$ cat config.mk
export PLATFORM = ihp-sg13g2
export DESIGN_NAME = aes_round_sequencer
export DESIGN_NICKNAME = d
export VERILOG_FILES = /design/src/rtl/aes_round_sequencer.sv
export SDC_FILE = /design/constraint.sdc
export NUM_CORES = 1
export LEC_CHECK = 0
export ABC_CLOCK_PERIOD_IN_PS = 2700
export BUFFER_PORTS_ARGS = -buffer_cell sg13g2_buf_2
export CELL_PAD_IN_SITES_DETAIL_PLACEMENT = 1
export CELL_PAD_IN_SITES_GLOBAL_PLACEMENT = 2
export CORE_AREA = 20 20 93 96
export CTS_CLUSTER_DIAMETER = 50
export CTS_CLUSTER_SIZE = 8
export DETAILED_ROUTE_END_ITERATION = 10
export DIE_AREA = 0 0 113 116
export MAX_ROUTING_LAYER = Metal4
export PLACE_DENSITY_LB_ADDON = 0.1
export SYNTH_ARGS = -nofsm -noshare
export SYNTH_HDL_FRONTEND = slang
export SYNTH_SLANG_ARGS = --single-unit
$ cat constraint.sdc
create_clock -name clk -period 2.7 [get_ports clk]
set_input_delay 0.27 -clock clk [delete_from_list [all_inputs] [get_ports clk]]
set_output_delay 0.27 -clock clk [all_outputs]
set_load 0.005 [all_outputs]
$ cat src/rtl/aes_round_sequencer.sv
// aes_round_sequencer
//   Round scheduler between the block-request interface and the key_expand /
//   cipher-round datapath. It accepts one request per in_valid/in_ready
//   handshake, re-expands the key when needed, steps the round index and
//   raises out_valid for a completion handshake.
//
//   Optional feature macro: AES_DECRYPT_EN (decrypt round ordering Nr..0).
//
// Ports
//   clk, rst            clock, asynchronous active-high reset
//   in_valid/in_ready   request handshake (ready only while idle)
//   in_new_key          force key re-expansion
//   in_key_length       00/01=128, 10=192, 11=256
//   in_decrypt          decrypt request (AES_DECRYPT_EN builds only)
//   kx_change_key       key_expand load strobe
//   kx_key_length       key length sent with kx_change_key
//   kx_round            round index to key_expand (mirrors round counter)
//   kx_valid            key_expand schedule valid
//   kx_key_length_in    key length currently held by key_expand
//   dp_load             load state + AddRoundKey(round 0)
//   dp_round_en         execute one cipher round
//   dp_final            current round is the final one
//   out_valid/out_ready completion handshake
//   kx_error            sticky key_expand timeout flag
module aes_round_sequencer #(
    parameter int unsigned KX_TIMEOUT = 32
) (
    input  logic       clk,
    input  logic       rst,
    input  logic       in_valid,
    output logic       in_ready,
    input  logic       in_new_key,
    input  logic [1:0] in_key_length,
    input  logic       in_decrypt,
    output logic       kx_change_key,
    output logic [1:0] kx_key_length,
    output logic [3:0] kx_round,
    input  logic       kx_valid,
    input  logic [1:0] kx_key_length_in,
    output logic       dp_load,
    output logic       dp_round_en,
    output logic       dp_final,
    output logic       out_valid,
    input  logic       out_ready,
    output logic       kx_error
);

    typedef enum logic [2:0] {
        S_IDLE, S_KEY_REQ, S_KEY_WAIT, S_LOAD, S_ROUND, S_DONE
    } state_t;

    localparam logic [7:0] LP_TIMEOUT = KX_TIMEOUT[7:0];

    state_t     r_state;
    logic [3:0] r_rnd;
    logic [1:0] r_len;
    logic [7:0] r_wait;
    logic       r_err;

    logic       w_dec;
    logic [3:0] w_nr;
    logic [3:0] w_start_in;
    logic [3:0] w_start_lat;
    logic [3:0] w_step;
    logic       w_last;

    function automatic logic [3:0] nr_of(input logic [1:0] len);
        case (len)
            2'b10:   return 4'd12;
            2'b11:   return 4'd14;
            default: return 4'd10;
        endcase
    endfunction

`ifdef AES_DECRYPT_EN
    logic r_dec;
    assign w_dec      = r_dec;
    // Decrypt starts from the last round key, so LOAD presents Nr.
    assign w_start_in = in_decrypt ? nr_of(in_key_length) : 4'd0;
`else
    logic w_unused_decrypt;
    assign w_unused_decrypt = in_decrypt;
    assign w_dec            = 1'b0;
    assign w_start_in       = 4'd0;
`endif

    assign w_nr        = nr_of(r_len);
    assign w_start_lat = w_dec ? w_nr : 4'd0;
    assign w_step      = w_dec ? (r_rnd - 4'd1) : (r_rnd + 4'd1);
    assign w_last      = w_dec ? (r_rnd == 4'd0) : (r_rnd == w_nr);

    always_ff @(posedge clk or posedge rst) begin
        if (rst) begin
            r_state <= S_IDLE;
            r_rnd   <= '0;
            r_len   <= 2'b11;
            r_wait  <= '0;
            r_err   <= 1'b0;
`ifdef AES_DECRYPT_EN
            r_dec   <= 1'b0;
`endif
        end else begin
            case (r_state)
                S_IDLE: begin
                    if (in_valid) begin
                        r_len <= in_key_length;
`ifdef AES_DECRYPT_EN
                        r_dec <= in_decrypt;
`endif
                        if (in_new_key || (in_key_length != kx_key_length_in)) begin
                            r_state <= S_KEY_REQ;
                        end else begin
                            r_state <= S_LOAD;
                            r_rnd   <= w_start_in;
                        end
                    end
                end
                S_KEY_REQ: begin
                    // kx_change_key fires only while key_expand reports idle
                    if (kx_valid) begin
                        r_state <= S_KEY_WAIT;
                        r_wait  <= 8'd1;
                    end
                end
                S_KEY_WAIT: begin
                    // Cycle 1 is a guard: key_expand still shows the old valid.
                    if ((r_wait != 8'd1) && kx_valid) begin
                        r_state <= S_LOAD;
                        r_rnd   <= w_start_lat;
                    end else if (r_wait >= LP_TIMEOUT) begin
                        r_err   <= 1'b1;
                        r_state <= S_IDLE;
                    end else begin
                        r_wait <= r_wait + 8'd1;
                    end
                end
                S_LOAD: begin
                    r_state <= S_ROUND;
                    r_rnd   <= w_step;
                end
                S_ROUND: begin
                    if (w_last) begin
                        r_state <= S_DONE;
                    end else begin
                        r_rnd <= w_step;
                    end
                end
                S_DONE: begin
                    if (out_ready) begin
                        r_state <= S_IDLE;
                        r_rnd   <= '0;
                    end
                end
                default: begin
                    r_state <= S_IDLE;
                    r_rnd   <= '0;
                end
            endcase
        end
    end

    assign in_ready      = (r_state == S_IDLE);
    assign kx_change_key = (r_state == S_KEY_REQ) && kx_valid;
    assign kx_key_length = (r_state == S_KEY_REQ) ? r_len : 2'b00;
    assign kx_round      = r_rnd;
    assign dp_load       = (r_state == S_LOAD);
    assign dp_round_en   = (r_state == S_ROUND);
    assign dp_final      = (r_state == S_ROUND) && w_last;
    assign out_valid     = (r_state == S_DONE);
    assign kx_error      = r_err;

endmodule

# Word-level counts from Yosys, hierarchy flattened
# Index checks and enable logic that the tools add are counted.
# Widths: inputs -> output; s select.
op_classes:
  addsub: 2
  n_mul: 0
  n_div: 0
  magnitude_cmp: 1
  eq_ne: 20
  shift: 0
  mux: 20
  bitwise: 2
  n_reduce_logical: 11
op_table:
  columns: ["cell", "count"]
  rows:
  - ["$mux 8", 3]
  - ["$pmux 4 s6", 1]
  - ["$mux 4", 5]
  - ["$mux 3", 6]
  - ["$pmux 3 s6", 1]
  - ["$pmux 8 s2", 1]
  - ["$ne 2x2->1 const B", 7]
  - ["$add 8x1->8 const B", 1]
  - ["$ge 8x6->1 const B", 1]
  - ["$ne 8x1->1 const B", 1]
  - ["$eq 3x2->1 const B", 2]
  - ["$eq 3x3->1 const B", 2]
  - ["$pmux 3 s2", 1]
  - ["$reduce_and 6->1", 1]
  - ["$reduce_and 5->1", 1]
  - ["$add 4x1->4 const B", 1]
  - ["$eq 2x2->1 const B", 2]
  - ["$eq 4x4->1", 1]
  - ["$mux 2", 2]
  - ["$ne 2x1->1 const B", 2]
  - ["$reduce_and 4->1", 1]
  - ["$eq 3x1->1 const B", 1]
  - ["$logic_and 1x1->1", 3]
  - ["$logic_not 3->1", 1]
  - ["7 further kinds", 8]
word_totals:
  reg_bits: 18
  latch_bits: 0
  mem_bits_rw: 0
  rom_bits: 0
  input_bits: 11
  memories: 0

# Depth between registers and ports, before layout
# Gate-level depths: netlist of the first run.
logic_depth:
  depth_word: 5
  ltp_mapped: 7

# Least setup slack after synthesis of the first run
# No wires, ideal clock.
synth_path:
  path_kind: "register to register"
  startpoint: "reg r_state[0]"
  endpoint: "reg r_wait[3]"
  setup_ps: 128
  arrival_time_ps: 829
  path_slack_ps: 1742
  stages_incl_launch_ff: 8
  synth_period_minus_slack_ps: 958
  cell_sequence: "dfrbpq_1 -> buf_16 -> nor2_2 -> nand3_1 -> buf_4 -> nor4_1 -> xnor2_1 -> nor2_1"
synth_via:
  elab_chain_cells: 3
  elab_cells_between_ends: 8
  cone_classes: "eq/ne: 5; mux: 1; reduce/logical: 2"
synth_lines:
  columns: ["element", "line", "source"]
  rows:
  - ["start, declared", "54", "state_t r_state;"]
  - ["start signal, assigned", "94", "r_state <= S_IDLE;"]
  - ["start signal, assigned", "111", "r_state <= S_KEY_REQ;"]
  - ["start signal, assigned", "113", "r_state <= S_LOAD;"]
  - ["$eq 3x2->1 or $eq 3x1->1 (tied branches)", "103", "case (r_state)"]
  - ["$ne 2x2->1 (no line) or $reduce_bool 2->1 (tied branches)", null, null]
  - ["$reduce_and 4->1 (no line)", null, null]
  - ["end signal, assigned", "134", "r_wait <= r_wait + 8'd1;"]
  - ["end, declared", "57", "logic [7:0] r_wait;"]
# Several ways; a longest one is shown, not always the timed one.
# A chain may end at the register's enable or synchronous reset.

# Worst setup path after layout of the first run
layout_path:
  startpoint: "reg r_state[0]"
  endpoint: "out dp_final"
layout_via:
  elab_chain_cells: 2
layout_lines:
  columns: ["element", "line", "source"]
  rows:
  - ["$eq 3x3->1", "168", "assign dp_final = (r_state == S_ROUND) && w_last;"]
  - ["$logic_and 1x1->1", "168", null]
  - ["end, declared", "42", "output logic dp_final,"]
# No other way between the ends.

==> reports/summary.txt, run 1 <==
Num CTS Buffers = 5
CTS max path bufs = 2
outcome = finished clean
# setup viols final = 0
beginning of the worst hold path = in_key_length[1]
final slew viol count = 0
routed wire length = 3950 um
number of global-route vias before repair = 1044
post-cts sizing count = 0
Worst Path Arrival = 1110 ps
Filler Cell Count = 389
# DRC = 0
Post-synth top flop = dfrbpq_1
die width = 113 um
Cells after Synth = 124
XOR/XNOR Fraction of Synth Area = 5.23%
Hold Slack = 238 ps
syn_nets = 135
CTS H-tree lvls = 2
Required @ worst endpoint = 2430 ps
Mapped Area = 0.00194 mm^2
fin nets = 167
fin worst setup slack = 1320 ps
Power Total = 989 uW
largest net degree at the start of global routing = 9
Post-CTS Setup Inserts = 0
crit share post-route = 50.9%
gr ovfl total = 0
Commonest cells post-synth = dfrbpq_1, nand2_1, inv_1
first-pass GRT wire length = 6430 um
Synth Warn # = 1
Worst Hold Class = in2reg
Layout Skew = 3.59 ps
synth top area cells = dfrbpq_1, nand2_1, nor4_1, o21ai_1, inv_1
Worst Max-Slew Pin Slew = 324 ps
Slew Limit Headroom = 87.1%
CP Class = reg2out
diodes inserted = 0
Post-CTS Hold Buffers = 0
Total GRT Usage = 6.18%
TNS Setup = 0 ps
Final Critical Period = 1380 ps
TritonCTS clock tree = built
Critical Path Source = r_state[0]
Layout Cells excl Fill = 156
crit path capture type = output port
GP Congestion = 0.582
largest family of logic cells by synthesized area = simple AND/OR/NAND/NOR gates
startpoint types = register
RSZ-0062 raised after global routing = false
die area = 0.0131 mm^2
TritonRoute pass-1 iters = 4
PD cells = 453 mW/mm^2
CTS clk-pin slew, worst paths = 40 ps
Placement Setup Slack = 1480 ps
I/O pins = 24
clk sink count = 18
max-fanout violation count = 0
vias = 936
post-synthesis compound-gate area fraction = 11.5%
die height = 116 um
Mapped Avg Cell Area = 15.7 um^2
hpwl dp = 3110 um
worst skew pair latency = 190 ps
num rows = 19
core footprint = 0.00521 mm^2
Leak = 0.182 uW
drt via density = 6.00
maximum ir drop on the vdd rail = 0.00255 V
simple-gate share of the synthesized area = 29.3%
share of layout cells above drive strength 1 = 21.8%
initial antenna violation count = 0
number of port buffers = 22
Worst R2R Start = r_wait[7]
post-synthesis mux area share = 0%
crit-path max FO = 6
max_cap viols = 0
#FFs+latches synth = 18
dpl cells = 149
synth unique cells = 29
Seq/Total Area, Yosys = 45.4%
starting density of the core = 37.3%
Routed wire per std cell = 25.3 um
Area Overhead vs Synth = 12.5%
Synth top area share = 45.4%
leading area contributor after synthesis = dfrbpq_1
Fmax achieved = 727 MHz
most numerous cell in the Yosys netlist = dfrbpq_1
1st-iter DRT viols = 40
n_taps = 0
CTS root buf = buf_4
Hold Vio Cnt, Final = 0
post-route ant nets = 0
## logic make-up after synthesis
family                 count (synthesis)
AO/OA/AOI/OAI                         22
AND/OR/NAND/NOR                       60
XOR/XNOR                               7
buffers and inverters                 17
flip-flops                            18
## cell usage in the layout, fill, tap and decap left out
cell and instances:
xor2_1 3, or2_1 1, nand2b_1 5, buf_1 7, o21ai_1 8, buf_4 5
nand3b_1 1, and2_1 1, nor2b_1 5, or3_2 1, nand3_1 6, dfrbpq_1 18
a21oi_1 7, nor4_2 1, nor3_1 5, a221oi_1 1, inv_4 1, inv_1 14
and3_1 1, nor2_1 7, a21o_1 4, a22oi_1 2, nor3_2 3, nor4_1 8
buf_2 22, xnor2_1 4, nor2_2 1, nand2_1 14
## power breakdown
part	internal, uW	total, uW	switching, uW
clock network	70.3	136	65.8
logic	149	334	185
registers	464	519	54.8
## per-stage QoR
| stage | instance area (um^2) | utilization (%) |
|---|---|---|
| finish | 2190 | 42.0 |
| global route | 2190 | 42.0 |
| CTS | 2190 | 42.0 |
| detailed placement | 2100 | 40.4 |
| global placement | 2100 | 40.4 |
| floorplan | 1940 | - |
## flip-flops by register name, indices dropped and copies added, names as in the netlist
| name | flops |
|---|---|
| kx_error | 1 |
| kx_round | 4 |
| r_len | 2 |
| r_state | 3 |
| r_wait | 8 |
## routing by layer
layer | vias up | wire length (um) | track usage, %
Metal1 | 499 | - | -
Metal2 | 433 | 2130 | 11.4
Metal3 | 4 | 1800 | 6.94
Metal4 | 0 | 17 | 0
Metal5 | - | 0 | -
## critical path, stage by stage, from the launching register on
cell	delay, ps
dfrbpq_1	210
buf_1	150
inv_4	50
nand3b_1	130
nor4_1	230
buf_2	140
## final cells by class
type / count / area, um^2 / share of cell area [%]
clock inverter: 2 / 10.9 / 0.498
inverter: 13 / 76.2 / 3.49
sequential: 18 / 882 / 40.3
multi-input combinational: 89 / 894 / 40.9
clock buffer: 5 / 72.6 / 3.32
timing repair buffer: 29 / 250 / 11.5
## worst paths after layout
path / slack, ps / to / cells after the start
max: 1320 / dp_final / 5
min: 240 / r_len[1] / 2
max reg2reg: 1480 / kx_round[3] / 5
min reg2reg: 280 / kx_error / 2
max in group asynchronous: 2060 / kx_round[2] / 3
min in group asynchronous: 330 / kx_round[3] / 2
No activity file was read; power rests on OpenSTA's default activity.
==> run 2: changes to the inputs <==
- ABC_CLOCK_PERIOD_IN_PS: 2700 -> 1400
- CORE_AREA: 20 20 93 96 -> 20 20 96 99
- DIE_AREA: 0 0 113 116 -> 0 0 116 119
- clock period: 2.7 -> 1.4 ns (I/O delays scaled with it)
==> run 2 against run 1 <==
Sequential power up 95%. Count of clock-buffer cells in the layout unchanged. Clock skew about the same. Register-to-register slack worse by 1200 ps. Power up 92%. Combinational power up 90%. First-iteration DRC count down 28%. Critical path depth down 1. Final cell count up 0.64%. Flip-flop and latch count unchanged. Sequential share of layout area down 0.13 points. Critical path type unchanged.
==> reports/summary.txt, run 2 (synthesis gave the netlist of run 1 again) <==
max incr delay on CP = 240 ps (about the same)
Layout Skew = 3.73 ps (+0.146 ps)
Metal4 wire len = 17 um (unchanged)
# DRC = 0 (unchanged)
CTS clk-pin slew, worst paths = 40 ps (about the same)
most frequent cells in the layout = buf_2, dfrbpq_1, nand2_1, inv_1
max-fanout violation count = 0 (unchanged)
hpwl dp = 2990 um (-4.0%)
startpoint types = register
Power Total = 1900 uW (+92%)
fin nets = 168 (+0.60%)
Total GRT Usage = 5.69% (-0.50 points)
CP Class = reg2out
Worst Hold Class = in2reg
CTS root buf = buf_4
Worst Max-Slew Pin Slew = 275 ps (-48.9 ps)
Required @ worst endpoint = 1260 ps (-1170 ps)
area of the multi-input gates = 894 um^2 (unchanged)
number of flip-flops in the largest register = 8 (unchanged)
Metal3 Wirelength = 1420 um (-21%)
Hold Vio Cnt, Final = 0 (unchanged)
max_cap viols = 0 (unchanged)
starting density of the core = 33.9% (-3.4 points)
Fmax achieved = 767 MHz
maximum ir drop on the vdd rail = 0.00606 V (+140%)
Filler Cell Count = 421 (+8.2%)
die width = 116 um (+2.7%)
die area = 0.0138 mm^2 (+5.3%)
clk sink count = 18 (unchanged)
crit path capture type = output port
crit share post-route = 93.1%
number of global-route vias before repair = 995 (-4.7%)
die height = 119 um (+2.6%)
crit path cell chain = buf_1 > nand3b_1 > nor4_1 > buf_2
Num CTS Buffers = 5 (unchanged)
routed wire length = 3700 um (-6.2%)
worst skew pair latency = 190 ps (about the same)
Post-CTS Hold Buffers = 0 (unchanged)
num rows = 20 (+1)
core footprint = 0.00573 mm^2 (+10%)
CTS H-tree lvls = 2 (unchanged)
post-cts sizing count = 0 (unchanged)
Seq. cell area = 882 um^2 (unchanged)
dpl cells = 150 (+0.67%)
most common cell after layout, fill and taps aside = buf_2
vias = 899 (-4.0%)
largest net degree at the start of global routing = 9 (unchanged)
wire length on Metal2 = 2270 um (+6.5%)
Reg with most FFs = r_wait
Area Overhead vs Synth = 12.9%
TNS Setup = 0 ps (unchanged)
final slew viol count = 0 (unchanged)
diodes inserted = 0 (unchanged)
Worst Path Arrival = 1160 ps (+50 ps)
TritonRoute pass-1 iters = 4 (unchanged)
initial antenna violation count = 0 (unchanged)
share of layout cells above drive strength 1 = 21.7% (-0.14 points)
GP Congestion = 0.615 (+5.8%)
Slew Limit Headroom = 89.0% (+2.0 points)
1st-iter DRT viols = 29 (-28%)
slowest cell on the critical path = dfrbpq_1
number of port buffers = 22 (unchanged)
TritonCTS clock tree = built
crit-path max FO = 8 (+2)
gr ovfl total = 0 (unchanged)
Layout Cells excl Fill = 157 (+0.64%)
cell family with most CP delay = simple AND/OR/NAND/NOR gates
Routed wire per std cell = 23.6 um (-6.8%)
Buffers & Inverters on Critical Path = 2 (-1)
# setup viols final = 0 (unchanged)
RSZ-0062 raised after global routing = false
Post-CTS Setup Inserts = 0 (unchanged)
Final Critical Period = 1300 ps
CTS max path bufs = 2 (unchanged)
first-pass GRT wire length = 6210 um (-3.5%)
Leak = 0.215 uW (+18%)
PD cells = 864 mW/mm^2 (+91%)
I/O pins = 24 (unchanged)
post-route ant nets = 0 (unchanged)
n_taps = 0 (unchanged)
drt via density = 5.73 (-4.6%)
outcome = finished clean
[run 2: changes by cell type in the layout (fill, tap and decap cells not counted)]
cell | previous run | this run
buf_1 | 7 | 8
[run 2: power by group]
group / internal [uW] / switching [uW]
logic: 291 / 343
registers: 895 / 110
clock network: 135 / 121
total: 1320 / 575
[run 2: metal layers]
layer | GRT usage, % | part of all wire, % | vias up
Metal1 | - | - | 505
Metal2 | 11.7 | 61 | 388
Metal3 | 5.47 | 38 | 6
Metal4 | 0 | 0.46 | 0
Metal5 | - | 0 | -
[run 2: worst paths after layout]
path | from | end | slack [ps] | cells past startpoint
max | r_state[1] | dp_final | 100 | 4
max in group asynchronous | rst | kx_round[2] | 900 | 3
min in group asynchronous | rst | r_wait[6] | 200 | 2
min | in_key_length[1] | r_len[1] | 110 | 2
min reg2reg | kx_error | kx_error | 290 | 2
max reg2reg | r_state[1] | kx_round[0] | 260 | 5
[run 2: cell type report]
type                    count  area share, %
multi-input cells          89           40.8
clock buffers               5           3.31
repair buffers             30           11.7
clock inverters             2          0.496
inverters                  13           3.47
flip-flops and latches     18           40.2
[run 2: worst reg2reg max path, stage delays in order (launching register included)]
cell and delay, ps:
dfrbpq_1 240, buf_1 170, nand3b_1 190, nor4_1 240, nor3_1 80, a21o_1 110
[run 2: stage by stage]
stage	setup WS, ps	util, %	hold slack, ps	instance area, um^2
2_1_floorplan	442	-	221	1940
3_3_place_gp	280	36.8	278	2110
3_5_place_dp	270	36.8	282	2110
4_1_cts	77.1	38.3	103	2190
5_1_grt	6.24	38.3	105	2190
6_report	96.8	38.3	108	2190
==> run 3: changes to the inputs <==
- ABC_AREA: not set -> 1
- CORE_AREA: 20 20 96 99 -> 20 20 100 103
- DIE_AREA: 0 0 116 119 -> 0 0 120 123
- GPL_ROUTABILITY_DRIVEN: not set -> 0
==> run 3 against run 2 <==
Worst hold slack worse by 7.7 ps. Via count rose by 16%. Critical path type is now reg2reg. Design area up 6.8%. Power shrank 2.1%. Non-clock buffer count shrank 2. Critical path depth grew 3. Critical endpoint is now r_wait[3]. Combinational power rose by 5.2%. Largest power group unchanged. Utilization fell by 1.2 points. Count of clock-buffer cells in the layout did not move. First-iteration DRC count unchanged. Die area grew 6.9%.
==> reports/summary.txt, run 3 <==
leading area contributor after synthesis = dfrbpq_1
fin nets = 201 (+20%)
most common cell after layout, fill and taps aside = nand2_1
Net Sw Frac = 33.6% (+3.3 points)
Post-CTS Setup Inserts = 0 (unchanged)
routed wire length = 4130 um (+12%)
clk sink count = 18 (unchanged)
# DRC = 0 (unchanged)
crit path capture type = register
outcome = finished clean
largest net degree at the start of global routing = 9 (unchanged)
starting density of the core = 31.9% (-2.0 points)
first-pass GRT wire length = 6820 um (+9.9%)
Filler Cell Count = 497 (+18%)
maximum ir drop on the vdd rail = 0.00684 V (+13%)
core footprint = 0.00633 mm^2 (+10%)
Post-synth top flop = dfrbpq_1
crit-path max FO = 6 (-2)
Hold Vio Cnt, Final = 0 (unchanged)
Net Switching = 624 uW (+8.5%)
post-cts sizing count = 0 (unchanged)
Util after Layout = 37.0% (-1.2 points)
Synth Warn # = 1 (unchanged)
Total GRT Usage = 5.79% (+0.10 points)
Flop pwr share = 50.0% (-3.0 points)
post-route ant nets = 0 (unchanged)
most frequent cells in the layout = nand2_1, buf_2, nor2_1, inv_1, dfrbpq_1
Reg with most FFs = r_wait
CP Class = reg2reg
CTS clk-pin slew, worst paths = 40 ps (about the same)
max incr delay on CP = 240 ps (about the same)
RSZ-0062 raised after global routing = false
die area = 0.0148 mm^2 (+6.9%)
TritonRoute pass-1 iters = 4 (unchanged)
Mapped Avg Cell Area = 13.0 um^2 (-17%)
# setup viols final = 0 (unchanged)
number of port buffers = 22 (unchanged)
diodes inserted = 0 (unchanged)
PD cells = 792 mW/mm^2 (-8.3%)
initial antenna violation count = 0 (unchanged)
CTS max path bufs = 2 (unchanged)
Seq/Total Area, Yosys = 43.7% (-1.6 points)
Num CTS Buffers = 5 (unchanged)
Worst Path Arrival = 1280 ps (+120 ps)
Leak = 0.235 uW (+9.7%)
Layout Skew = 4.51 ps (+0.781 ps)
worst skew pair latency = 190 ps (about the same)
crit path cell chain = nor3_2 > inv_2 > nor2_2 > or2_2 > nand2_2 > buf_1 > o21ai_1
startpoint types = register
I/O pins = 24 (unchanged)
number of global-route vias before repair = 1131 (+14%)
Slew Limit Headroom = 90.0% (+0.94 points)
final slew viol count = 0 (unchanged)
drt via density = 5.47 (-4.4%)
TNS Setup = 0 ps (unchanged)
Worst Hold Class = in2reg
Post-CTS Hold Buffers = 0 (unchanged)
Pint = 1230 uW (-6.8%)
Fmax achieved = 819 MHz (+6.7%)
#FFs+latches synth = 18 (unchanged)
synth top area cells = dfrbpq_1, nand2_1, nor2_1, nand3_1, o21ai_1
Power Total = 1860 uW (-2.1%)
Critical Path Source = r_state[2]
CTS H-tree lvls = 2 (unchanged)
Final Critical Period = 1220 ps (-82.1 ps)
Worst Max-Slew Pin Slew = 252 ps (-23.6 ps)
Area Overhead vs Synth = 16.2%
Commonest cells post-synth = nand2_1, nor2_1, dfrbpq_1
Comb pwr share = 36.0% (+2.6 points)
clock network power share = 14.1% (+0.6 points)
Routed wire per std cell = 21.8 um (-7.8%)
crit share post-route = 87.2% (-5.9 points)
max_cap viols = 0 (unchanged)
beginning of the worst hold path = in_key_length[0]
die width = 120 um (+3.4%)
number of flip-flops in the largest register = 8 (unchanged)
TritonCTS clock tree = built
Synth top area share = 43.7% (-1.6 points)
hpwl dp = 3400 um (+14%)
n_taps = 0 (unchanged)
max-fanout violation count = 0 (unchanged)
num rows = 21 (+5.0%)
share of layout cells above drive strength 1 = 21.6% (-0.077 points)
slowest cell on the critical path = dfrbpq_1
syn_nets = 166 (+23%)
Required @ worst endpoint = 1450 ps (+190 ps)
most numerous cell in the Yosys netlist = nand2_1
synth unique cells = 22 (-24%)
Cells after Synth = 155 (+25%)
die height = 123 um (+3.4%)
1st-iter DRT viols = 29 (unchanged)
Mapped Area = 0.00202 mm^2 (+3.7%)
vias = 1040 (+16%)
CTS root buf = buf_4
gr ovfl total = 0 (unchanged)
Worst R2R Start = r_state[2]
==> run 3: changes by cell type in the layout (fill, tap and decap cells not counted), moves of 3 or more <==
cell,change
inv_1,+5
a21o_1,-4
nand2_1,+24
o21ai_1,+3
nor2_2,+3
nor4_1,-8
inv_2,+3
nand3_1,+5
nor2_1,+13
==> run 3: worst max-delay path, delay by kind of cell, from the launching register on <==
kind / cells / cell delay, ps
AOI/OAI and AO/OA: 1 / 120
DFF: 1 / 240
buffers and inverters: 2 / 240
and+or+nand+nor: 4 / 490
==> run 3: per-layer routing <==
layer | track usage (%) | vias up | wire length (um)
Metal1 | - | 571 | -
Metal2 | 10.1 | 463 | 2130
Metal3 | 6.98 | 6 | 1990
Metal4 | 0 | 0 | 16
Metal5 | - | - | 0
==> run 3: power groups by stage <==
stage | sequential [uW] | clock (uW) | combinational (uW)
after floorplan | 920 | 0 | 460
after global placement | 929 | 0 | 662
after detailed placement | 936 | 0 | 680
after CTS | 928 | 269 | 682
after global routing | 943 | 288 | 766
final | 927 | 261 | 667
==> run 3: cell families after synthesis <==
family / synth area share (%)
simple gates: 39.4
buf+inv: 6.75
compound gates: 7.20
flops: 43.7
xor+xnor: 2.88
==> run 3: through the flow <==
stage / setup WS (ps) / cell area (um^2) / std cells / hold slack, ps
after floorplan: 390 / 2020 / 155 / 222
after global placement: 210 / 2260 / 183 / 268
after detailed placement: 186 / 2260 / 183 / 271
after CTS: 175 / 2340 / 190 / 96.8
after global routing: 59.7 / 2340 / 190 / 99.1
final: 179 / 2340 / 190 / 101
==> run 3: final cells by class <==
cell class | instances | area [um^2] | area share, %
clock buffers | 5 | 72.6 | 3.10
clock inverters | 2 | 10.9 | 0.465
inverters | 22 | 136 | 5.81
multi-input cells | 115 | 998 | 42.6
flip-flops and latches | 18 | 882 | 37.6
repair buffers | 28 | 243 | 10.4
==> run 3: worst paths after layout <==
| path | end | slack (ps) | cells past startpoint |
|---|---|---|---|
| min in group asynchronous | r_wait[1] | 210 | 2 |
| hold / removal | r_len[0] | 100 | 2 |
| setup reg to reg | r_wait[3] | 180 | 7 |
| max in group asynchronous | r_wait[5] | 880 | 3 |
| hold reg to reg | r_wait[7] | 280 | 1 |
| setup / recovery | r_wait[3] | 180 | 7 |
